File: src/rtl/pc2drone_pkg.sv
// Shared types and constants for the Pc2Drone command path.
package pc2drone_pkg;

   localparam int unsigned PID_W  = 15;
   localparam int unsigned DIV_W  = 14;
   localparam int unsigned BYTE_W = 8;

   localparam int unsigned PID_MAX = 12240;
   localparam int unsigned CMD_DIV = 48;
   localparam logic [BYTE_W-1:0] FRAME_HEADER = 8'hFF;

   typedef enum logic [1:0] {
      S_IDLE,
      S_DIV_X,
      S_DIV_Y,
      S_SEND
   } state_t;

   // Clamp a signed PID sample into 0..max_in.
   function automatic logic [DIV_W-1:0] clamp_pid(input logic signed [PID_W-1:0] v,
                                                  input logic [DIV_W-1:0] max_in);
      if (v < 0)
         return '0;
      else if (v > $signed({1'b0, max_in}))
         return max_in;
      else
         return v[DIV_W-1:0];
   endfunction

   // A data byte must never alias the frame header.
   function automatic logic [BYTE_W-1:0] scale_fix(input logic [BYTE_W-1:0] q);
      return (q == 8'hFF) ? 8'hFE : q;
   endfunction

endpackage

File: src/rtl/div48_seq.sv
// Sequential restoring divide by CMD_DIV, one quotient bit per cycle, MSB first.
// A start on the final step cycle reloads the operands while the last bit of
// the previous quotient still shifts in, so quotient stays complete for one
// cycle after done even when a new divide begins immediately.
module div48_seq
   import pc2drone_pkg::*;
(
   input  logic              clk,
   input  logic              reset,
   input  logic              start,
   input  logic [DIV_W-1:0]  dividend,
   output logic [BYTE_W-1:0] quotient,
   output logic              done
);

   localparam logic [DIV_W-1:0] DSR_TOP = DIV_W'(CMD_DIV << 7);

   logic [DIV_W-1:0] rem;
   logic [DIV_W-1:0] dsr;
   logic [2:0]       cnt;
   logic             active;
   logic             ge;

   assign ge   = (rem >= dsr);
   assign done = active && (cnt == 3'd7);

   // Operand load on start, otherwise one subtract-and-shift step per cycle.
   always_ff @(posedge clk) begin
      if (reset) begin
         rem      <= '0;
         dsr      <= '0;
         cnt      <= '0;
         active   <= 1'b0;
         quotient <= '0;
      end else begin
         if (active)
            quotient <= {quotient[BYTE_W-2:0], ge};
         if (start) begin
            rem    <= dividend;
            dsr    <= DSR_TOP;
            cnt    <= '0;
            active <= 1'b1;
         end else if (active) begin
            if (ge)
               rem <= rem - dsr;
            dsr <= dsr >> 1;
            cnt <= cnt + 3'd1;
            if (cnt == 3'd7)
               active <= 1'b0;
         end
      end
   end

endmodule

File: src/rtl/pid_cmd_packer.sv
// Pairs X/Y PID outputs, scales each to a command byte and streams a framed
// packet to the UART transmitter over valid/ready.
// Build option PKT_CHECKSUM_EN: append chk = (qx ^ qy) & 8'h7F as a 4th byte.
module pid_cmd_packer
   import pc2drone_pkg::*;
#(
   parameter logic [7:0]  HEADER = FRAME_HEADER,
   parameter int unsigned MAX_IN = PID_MAX
)(
   input  logic              clk,
   input  logic              reset,
   input  logic              x_valid,
   input  logic [PID_W-1:0]  x_pid,
   input  logic              y_valid,
   input  logic [PID_W-1:0]  y_pid,
   input  logic              tx_ready,
   output logic              tx_valid,
   output logic [BYTE_W-1:0] tx_data,
   output logic              busy,
   output logic [7:0]        overrun_cnt
);

`ifdef PKT_CHECKSUM_EN
   localparam logic [1:0] LAST_IDX = 2'd3;
`else
   localparam logic [1:0] LAST_IDX = 2'd2;
`endif
   localparam logic [DIV_W-1:0] CLAMP_MAX = DIV_W'(MAX_IN);

   state_t            state, state_n;
   logic [PID_W-1:0]  x_hold, y_hold;
   logic              x_pend, y_pend;
   logic [DIV_W-1:0]  y_snap, y_snap_n;
   logic [BYTE_W-1:0] qx, qx_n;
   logic [1:0]        idx, idx_n, byte_sel;
   logic              first_y, first_y_n;
   logic              tx_valid_n;
   logic [BYTE_W-1:0] tx_data_n;
   logic              snap, start;
   logic [DIV_W-1:0]  dividend;
   logic [BYTE_W-1:0] quotient, qy, next_byte;
   logic              done, ovr;

   div48_seq u_div (
      .clk      (clk),
      .reset    (reset),
      .start    (start),
      .dividend (dividend),
      .quotient (quotient),
      .done     (done)
   );

   assign qy  = scale_fix(quotient);
   assign ovr = ~snap & ((x_valid & x_pend) | (y_valid & y_pend));

   // Sample capture and overrun accounting, active in every state.
   always_ff @(posedge clk) begin
      if (reset) begin
         x_hold      <= '0;
         y_hold      <= '0;
         x_pend      <= 1'b0;
         y_pend      <= 1'b0;
         overrun_cnt <= '0;
      end else begin
         if (x_valid) x_hold <= x_pid;
         if (y_valid) y_hold <= y_pid;
         x_pend <= x_valid | (x_pend & ~snap);
         y_pend <= y_valid | (y_pend & ~snap);
         if (ovr && overrun_cnt != 8'hFF)
            overrun_cnt <= overrun_cnt + 8'd1;
      end
   end

   // Byte to present next: the current index when idle on the bus, else the following one.
   always_comb begin
      byte_sel  = tx_valid ? idx + 2'd1 : idx;
      next_byte = HEADER;
      case (byte_sel)
         2'd1:    next_byte = qx;
         2'd2:    next_byte = qy;
`ifdef PKT_CHECKSUM_EN
         2'd3:    next_byte = (qx ^ qy) & 8'h7F;
`endif
         default: next_byte = HEADER;
      endcase
   end

   // Next-state, divider sequencing and transmit register control.
   always_comb begin
      state_n    = state;
      idx_n      = idx;
      qx_n       = qx;
      y_snap_n   = y_snap;
      first_y_n  = 1'b0;
      tx_valid_n = tx_valid;
      tx_data_n  = tx_data;
      snap       = 1'b0;
      start      = 1'b0;
      dividend   = clamp_pid(x_hold, CLAMP_MAX);
      case (state)
         S_IDLE: begin
            if (x_pend && y_pend) begin
               snap     = 1'b1;
               start    = 1'b1;
               y_snap_n = clamp_pid(y_hold, CLAMP_MAX);
               state_n  = S_DIV_X;
            end
         end
         S_DIV_X: begin
            if (done) begin
               start     = 1'b1;
               dividend  = y_snap;
               first_y_n = 1'b1;
               state_n   = S_DIV_Y;
            end
         end
         S_DIV_Y: begin
            if (first_y)
               qx_n = scale_fix(quotient);
            if (done) begin
               idx_n   = 2'd0;
               state_n = S_SEND;
            end
         end
         S_SEND: begin
            if (!tx_valid) begin
               tx_valid_n = 1'b1;
               tx_data_n  = next_byte;
            end else if (tx_ready) begin
               if (idx == LAST_IDX) begin
                  tx_valid_n = 1'b0;
                  if (x_pend && y_pend) begin
                     snap     = 1'b1;
                     start    = 1'b1;
                     y_snap_n = clamp_pid(y_hold, CLAMP_MAX);
                     state_n  = S_DIV_X;
                  end else begin
                     state_n = S_IDLE;
                  end
               end else begin
                  idx_n     = idx + 2'd1;
                  tx_data_n = next_byte;
               end
            end
         end
         default: state_n = S_IDLE;
      endcase
   end

   // State and registered outputs.
   always_ff @(posedge clk) begin
      if (reset) begin
         state    <= S_IDLE;
         idx      <= '0;
         qx       <= '0;
         y_snap   <= '0;
         first_y  <= 1'b0;
         tx_valid <= 1'b0;
         tx_data  <= '0;
         busy     <= 1'b0;
      end else begin
         state    <= state_n;
         idx      <= idx_n;
         qx       <= qx_n;
         y_snap   <= y_snap_n;
         first_y  <= first_y_n;
         tx_valid <= tx_valid_n;
         tx_data  <= tx_data_n;
         busy     <= (state_n != S_IDLE);
      end
   end

endmodule

File: config.mk
export PLATFORM = asap7
export DESIGN_NAME = pid_cmd_packer
export DESIGN_NICKNAME = d
export VERILOG_FILES = /design/src/rtl/pc2drone_pkg.sv /design/src/rtl/div48_seq.sv /design/src/rtl/pid_cmd_packer.sv
export SDC_FILE = /design/constraint.sdc
export NUM_CORES = 1
export LEC_CHECK = 0
export BUFFER_PORTS_ARGS = -buffer_cell BUFx2_ASAP7_75t_R
export CAP_MARGIN = 20
export CORE_ASPECT_RATIO = 0.75
export CORE_MARGIN = 1.5
export CORE_UTILIZATION = 52
export CORNER = WC
export CTS_CLUSTER_DIAMETER = 5
export DETAILED_ROUTE_END_ITERATION = 6
export PLACE_DENSITY = 0.71
export SYNTH_ARGS = -nofsm -noshare
export SYNTH_HDL_FRONTEND = slang
export SYNTH_SLANG_ARGS = --single-unit
File: constraint.sdc
# times in ps, capacitances in fF
create_clock -name clk -period 570 [get_ports clk]
set_clock_uncertainty 10 [all_clocks]
set_input_delay 57 -clock clk [delete_from_list [all_inputs] [get_ports clk]]
set_output_delay 57 -clock clk [all_outputs]
set_load 1 [all_outputs]
# ---- Yosys cells after proc, flatten, opt, wreduce, memory -nomap -nowiden
# Index checks and enable logic that the tools add are counted.
dict set report word_totals {
  regBits 116
  in_bits 35
  out_inout_bits 18
  elab_cells 118
}
dict set report classes {
  add_sub_neg 4
  n_lt_le_gt_ge 5
  eq_ne 16
  muxes 48
  bitwise_logic 10
  n_reduce_logical 16
}
# operator count
set ops {}
lappend ops {{$mux W14} 13}
lappend ops {{$mux W8} 4}
lappend ops {{$gt A15 B15 Y1 const B} 2}
lappend ops {{$lt A15 B1 Y1 const B} 2}
lappend ops {{$pmux W14 S2} 1}
lappend ops {{$mux W13} 2}
lappend ops {{$mux W2} 11}
lappend ops {{$pmux W8 S2} 1}
lappend ops {{$ge A14 B13 Y1} 1}
lappend ops {{$ne A2 B2 Y1 const B} 7}
lappend ops {{$sub A14 B13 Y14} 1}
lappend ops {{$mux W1} 12}
lappend ops {{$reduce_bool A2 Y1} 5}
lappend ops {{$add A8 B1 Y8 const B} 1}
lappend ops {{$eq A2 B2 Y1 const B} 4}
lappend ops {{$eq A8 B8 Y1 const B} 1}
lappend ops {{$ne A8 B8 Y1 const B} 1}
lappend ops {{$pmux W2 S4} 1}
lappend ops {{$and A1 B1 Y1} 5}
lappend ops {{$reduce_and A5 Y1} 1}
lappend ops {{$eq A2 B1 Y1 const B} 2}
lappend ops {{$pmux W2 S2} 1}
lappend ops {{$reduce_and A2 Y1} 2}
lappend ops {{$reduce_and A4 Y1} 1}
lappend ops {{11 further kinds} 17}

# ---- Logic depth before layout (Yosys ltp)
dict set report logic_depth {
  ltp_word 9
  depth_mapped 11
  ltp_nobuf 10
}

# ---- By module
# A second synthesis with hierarchy kept.
dict set report hier_totals {
  cells_unflattened 772
  area_unflattened_um2 96.490
}
# module n_inst cells_each area_each_um2 seq_area_each_um2
set modules_own_cells {}
lappend modules_own_cells {pid_cmd_packer 1 468 58.757 22.453}
lappend modules_own_cells {div48_seq 1 304 37.733 11.372}

# ---- Least setup slack after synthesis
# Ideal clock, no wire load.
dict set report synth_timing {
  path_type {reg-to-reg}
  startpoint {register u_div.active}
  endpoint {register u_div.rem[11]}
  setup_ps 8.2
  arrival_time_ps 515.4
  t_required_ps 551.8
  slack_ps 36.4
  stages_incl_launch_ff 12
  path_buffers 3
  synth_period_minus_slack_ps 533.6
  path_cell_list {DFFHQNx1 > BUFx6f > OR4x1 > OR3x1 > BUFx6f > AND3x2 > OA211x2 > AO31x2 > AOI211x1 > OAI21x1 > OA211x2 > BUFx3}
}
dict set report synth_via {
  elab_chain_cells 5
  elab_cells_between_ends 9
  classes_between {mux (5); reduce/logical (4)}
}
# element line
set synth_lines {}
lappend synth_lines {{start, declared} div48_seq.sv:21} ;# logic active;
lappend synth_lines {{start signal, assigned} div48_seq.sv:33} ;# active <= 1'b0;
lappend synth_lines {{start signal, assigned} div48_seq.sv:42} ;# active <= 1'b1;
lappend synth_lines {{start signal, assigned} div48_seq.sv:49} ;# active <= 1'b0;
lappend synth_lines {{$logic_and A1 B1 Y1} div48_seq.sv:25} ;# assign done = active && (cnt == 3'd7);
lappend synth_lines {{$mux W1} pid_cmd_packer.sv:110} ;# if (done) begin
lappend synth_lines {{$pmux W1 S3} pid_cmd_packer.sv:100} ;# case (state)
lappend synth_lines {{$reduce_bool A2 Y1 (no line)} n/a}
lappend synth_lines {{$reduce_and A2 Y1 (no line)} n/a}
lappend synth_lines {{end signal, assigned} div48_seq.sv:39} ;# rem <= dividend;
lappend synth_lines {{end signal, assigned} div48_seq.sv:45} ;# rem <= rem - dsr;
lappend synth_lines {{end, declared} div48_seq.sv:18} ;# logic [DIV_W-1:0] rem;
# Parallel ways exist; a longest one is shown, timed or not.
# A chain may end at the register's enable or synchronous reset.

# ---- Worst setup path in the final report
dict set report layout_timing {
  startpoint {register u_div.dsr[6]}
  endpoint {register u_div.rem[11]}
}
dict set report layout_via {
  elab_chain_cells 4
  elab_cells_between_ends 7
  classes_between {add/sub (1); order compare (1); mux (3); reduce/logical (2)}
}
# element line
set layout_lines {}
lappend layout_lines {{start, declared} div48_seq.sv:19} ;# logic [DIV_W-1:0] dsr;
lappend layout_lines {{start signal, assigned} div48_seq.sv:46} ;# dsr <= dsr >> 1;
lappend layout_lines {{$sub A14 B13 Y14} div48_seq.sv:45}
lappend layout_lines {{$mux W14} div48_seq.sv:44} ;# if (ge)
lappend layout_lines {{$mux W14} div48_seq.sv:43} ;# end else if (active) begin
lappend layout_lines {{$mux W14} div48_seq.sv:38} ;# if (start) begin
# Parallel ways exist; a longest one is shown, timed or not. The select of a mux whose other input is x is not followed.

==> results.py <==
metrics = {
    "outcome": {
        "status": "complete, no violations",
    },
    "timing": {
        "period_share_pct": 97.0,
        "slew_headroom_pct": 28.0,
        "worstMarginPinSlew_ps": 230,
        "finalSetupViolations": 0,
        "fmax_mhz": 1810,
        "hold_viol": 0,
        "min_period_ps": 553,
        "setup_tns_ps": 0,
        "drv_slew": 0,
        "rsz0062_at_grt": "false",
    },
    "clock_tree": {
        "cts_sinks": 116,
        "post-cts-setup-buffer-count": 0,
        "cts.htree.levels": 4,
        "cts-buffers-inserted": 17,
        "clock_latency_ps": 125,
        "cts_buffer_depth": 2,
        "cts_tree": "done",
        "clockRootBuffer": "BUFx4",
        "path_clk_slew_ps": 22,
    },
    "pwr": {
        "internal-power_uw": 433,
        "p_seq_share_pct": 36.7,
        "cellPowerDensity_nw_per_um2": 5700,
        "switching_share_pct": 26.6,
        "switchingPower_uw": 157,
        "comb_power_share_pct": 22.7,
        "ir_drop_mv": 2.40,
        "power_uw": 591,
        "p_clk_share_pct": 40.6,
        "p_leak_nw": 1320,
    },
    "global_routing": {
        "grt_usage_pct": 7.76,
        "m2_usage_pct": 18.9,
        "first_global_vias": 5878,
        "grt_pass1_wl_um": 2780,
        "grtUsagem4_pct": 2.87,
        "top_usage_layer": "M2",
        "gr-total-overflow": 0,
        "grt_max_degree": 44,
        "gr-usage-m3_pct": 14.4,
    },
    "setup_path": {
        "path_max_fanout": 13,
        "crit_type": "reg -> reg",
        "start_kind": "flop",
        "reg2reg_to": "u_div.rem[11]",
        "critPathRequiredTime_ps": 672,
        "r2r_cells": 8,
        "r2r-start": "u_div.dsr[6]",
        "endpoint_kind": "flop",
        "rrSetupSlack_ps": 17,
        "crit_arrival_ps": 655,
    },
    "final_layout": {
        "fillCellCount": 832,
        "finish.utilization_pct": 59.5,
        "nets": 808,
        "drive_gt1_share_pct": 47.8,
        "stdcell_count": 869,
        "design_area_sq_um": 104,
        "syn2layout_area_growth_pct": 12.1,
        "antenna_cells": 0,
    },
    "drt": {
        "routed-wl-m4_um": 154,
        "avgViaCountPerCell": 7.41,
        "routed-via-count": 6443,
        "drc": 0,
        "wl_m2_um": 724,
        "drt_pass1_iterations": 4,
        "first_iter_violations": 130,
        "wl_um": 1680,
        "wl_m3_um": 774,
        "wl_per_cell_um": 1.94,
        "antenna_left": 0,
    },
    "floorplanning": {
        "die_area_sq_um": 268,
        "die_h_um": 14.6,
        "ios": 53,
        "initial_utilization_pct": 53.0,
        "fp-row-count": 42,
        "core-area_sq_um": 175,
        "die_w_um": 18.4,
    },
    "min_path": {
        "hp-class": "in -> reg",
        "hp-start": "x_valid",
        "holdPathEnd": "x_pend",
        "min_path_cells": 4,
    },
    "yosys": {
        "postSynthNetCount": 750,
        "ys_types": 39,
        "ys_ff_latch": 116,
        "netlist_instances": 714,
        "seq_area_frac_synth_pct": 36.6,
        "yosys_warnings": 1,
        "async_flop_share_pct": 0,
        "synth.avg_cell_area_sq_um": 0.130,
        "netlist_area_sq_um": 92.5,
        "synthFlopType": "DFFHQNx1",
    },
    "placement": {
        "dp.cells": 775,
        "placed_area_sq_um": 93.2,
        "gp_congestion": 0.555,
        "hpwl_um": 1210,
        "port_buffers": 52,
    },
    "job": {
        "maxCapViolations": 0,
    },
}
-- flip-flops by register name, summed over array words and instances, names as in the netlist --
register and count:
busy 1, first_y 1, idx 2, overrun_cnt 8, qx 8, state 2
tx_data 8, tx_valid 1, u_div.active 1, u_div.cnt 3, u_div.dsr 13, u_div.quotient 8
u_div.rem 14, x_hold 15, x_pend 1, y_hold 15, y_pend 1, y_snap 14
-- per-layer routing --
layer	vias to the layer above	share of wire, %
M7	-	0
M6	0	0
M5	0	1.7
M4	47	9.2
M3	331	46
M2	3516	43
M1	2549	-
-- repair_timing --
item                      CTS  global route
hold buffers               62             0
gates resized for setup     0             0
hold endpoints to repair   32             0
-- worst max path at each step --
stage	depth (start not counted)	startpoint	endpoint
after floorplan	11	u_div.active	u_div.rem[11]
after global placement	9	state[0]	overrun_cnt[5]
after detailed placement	9	state[0]	overrun_cnt[5]
after CTS	8	u_div.dsr[6]	u_div.rem[11]
after global routing	8	u_div.dsr[6]	u_div.rem[11]
final	8	u_div.dsr[6]	u_div.rem[11]
-- cells in the mapped netlist, types with 6 or more instances --
master / count / area (sq um)
DFFHQNx1: 116 / 33.8
BUFx2: 96 / 7.00
OA211x2: 77 / 8.98
NAND2x1: 72 / 6.30
INVx1: 67 / 2.93
AND2x2: 37 / 3.24
OA21x2: 25 / 2.55
AO21x1: 24 / 2.10
OR3x1: 22 / 1.92
AOI211x1: 20 / 3.50
XNOR2x2: 20 / 3.21
AND3x1: 12 / 1.05
NOR2x1: 12 / 1.05
OAI21x1: 12 / 1.40
AOI21x1: 11 / 1.28
OAI22x1: 10 / 1.46
OR2x2: 10 / 0.875
OR4x1: 10 / 1.02
OA222x2: 8 / 1.40
XOR2x2: 8 / 1.28
AO32x1: 7 / 0.816
AND4x1: 6 / 0.612
-- stage by stage --
step,setup slack [ps],hold WS [ps]
final,16.9,9.60
after global routing,0.283,4.37
after CTS,19.2,8.16
after detailed placement,27.1,75.5
after global placement,37.4,75.2
after floorplan,36.4,71.3
-- power groups by stage --
stage	Sequential [mW]	Clock, mW	Combinational, mW
after floorplan	0.222	0	0.117
after global placement	0.223	0	0.126
after detailed placement	0.223	0	0.128
after CTS	0.217	0.241	0.134
after global routing	0.218	0.249	0.141
final	0.217	0.240	0.134
-- cell usage in the layout (no fill, tap or decap), types with 2 or more instances in the layout --
cell type | netlist | final
OR4x1 | 10 | 10
AOI221x1 | 2 | 2
NOR2x1 | 12 | 12
INVx2 | 0 | 3
INVx5 | 0 | 5
INVx1 | 67 | 64
XOR2x2 | 8 | 8
INVx6 | 0 | 2
OA21x2 | 25 | 25
MAJx2 | 5 | 5
BUFx10 | 0 | 19
BUFx24 | 0 | 2
OAI21x1 | 12 | 12
OR2x2 | 10 | 10
AOI21x1 | 11 | 11
AO32x1 | 7 | 7
AND2x2 | 37 | 37
DFFHQNx1 | 116 | 115
AO21x1 | 24 | 24
AND3x1 | 12 | 12
AND4x1 | 6 | 6
XNOR2x2 | 20 | 20
OAI22x1 | 10 | 10
BUFx2 | 96 | 140
OA211x2 | 77 | 77
BUFx3 | 4 | 2
AO221x1 | 2 | 2
AOI22x1 | 2 | 2
OR3x1 | 22 | 22
OA222x2 | 8 | 8
AO31x2 | 2 | 2
AOI211x1 | 20 | 20
NAND3x1 | 2 | 2
OA22x2 | 2 | 2
NAND2x1 | 72 | 72
-- critical path, stage by stage, from the launching register on --
cell and delay (ps):
DFFHQNx1 114, OA211x2 65, OA222x2 47, OR3x1 49, AOI21x1 36, AOI211x1 47
BUFx2 65, OR3x1 51, OA211x2 53
-- final cells by class --
class                           count  area [sq um]  area share (%)
Clock buffer                       23          4.93            4.75
Clock inverter                      9          1.14            1.10
Tap cell                           84          2.45            2.36
Inverter                           67          2.97            2.87
Sequential cell                   116          33.8            32.6
Timing Repair Buffer              142          10.5            10.1
Multi-Input combinational cell    428          48.0            46.2
-- cells by family (layout without fill, tap and decap cells) --
family                     count (synthesis)  in the layout  share of synthesized area (%)
adders and majority gates                  6              6                          0.930
and+or+nand+nor                          187            187                           18.2
buffers and inverters                    170            241                           11.6
DFF                                      116            116                           36.6
AOI/OAI and AO/OA                        207            207                           27.8
xor gates and xnor gates                  28             28                           4.85
Power figures use the tool's default switching activity.
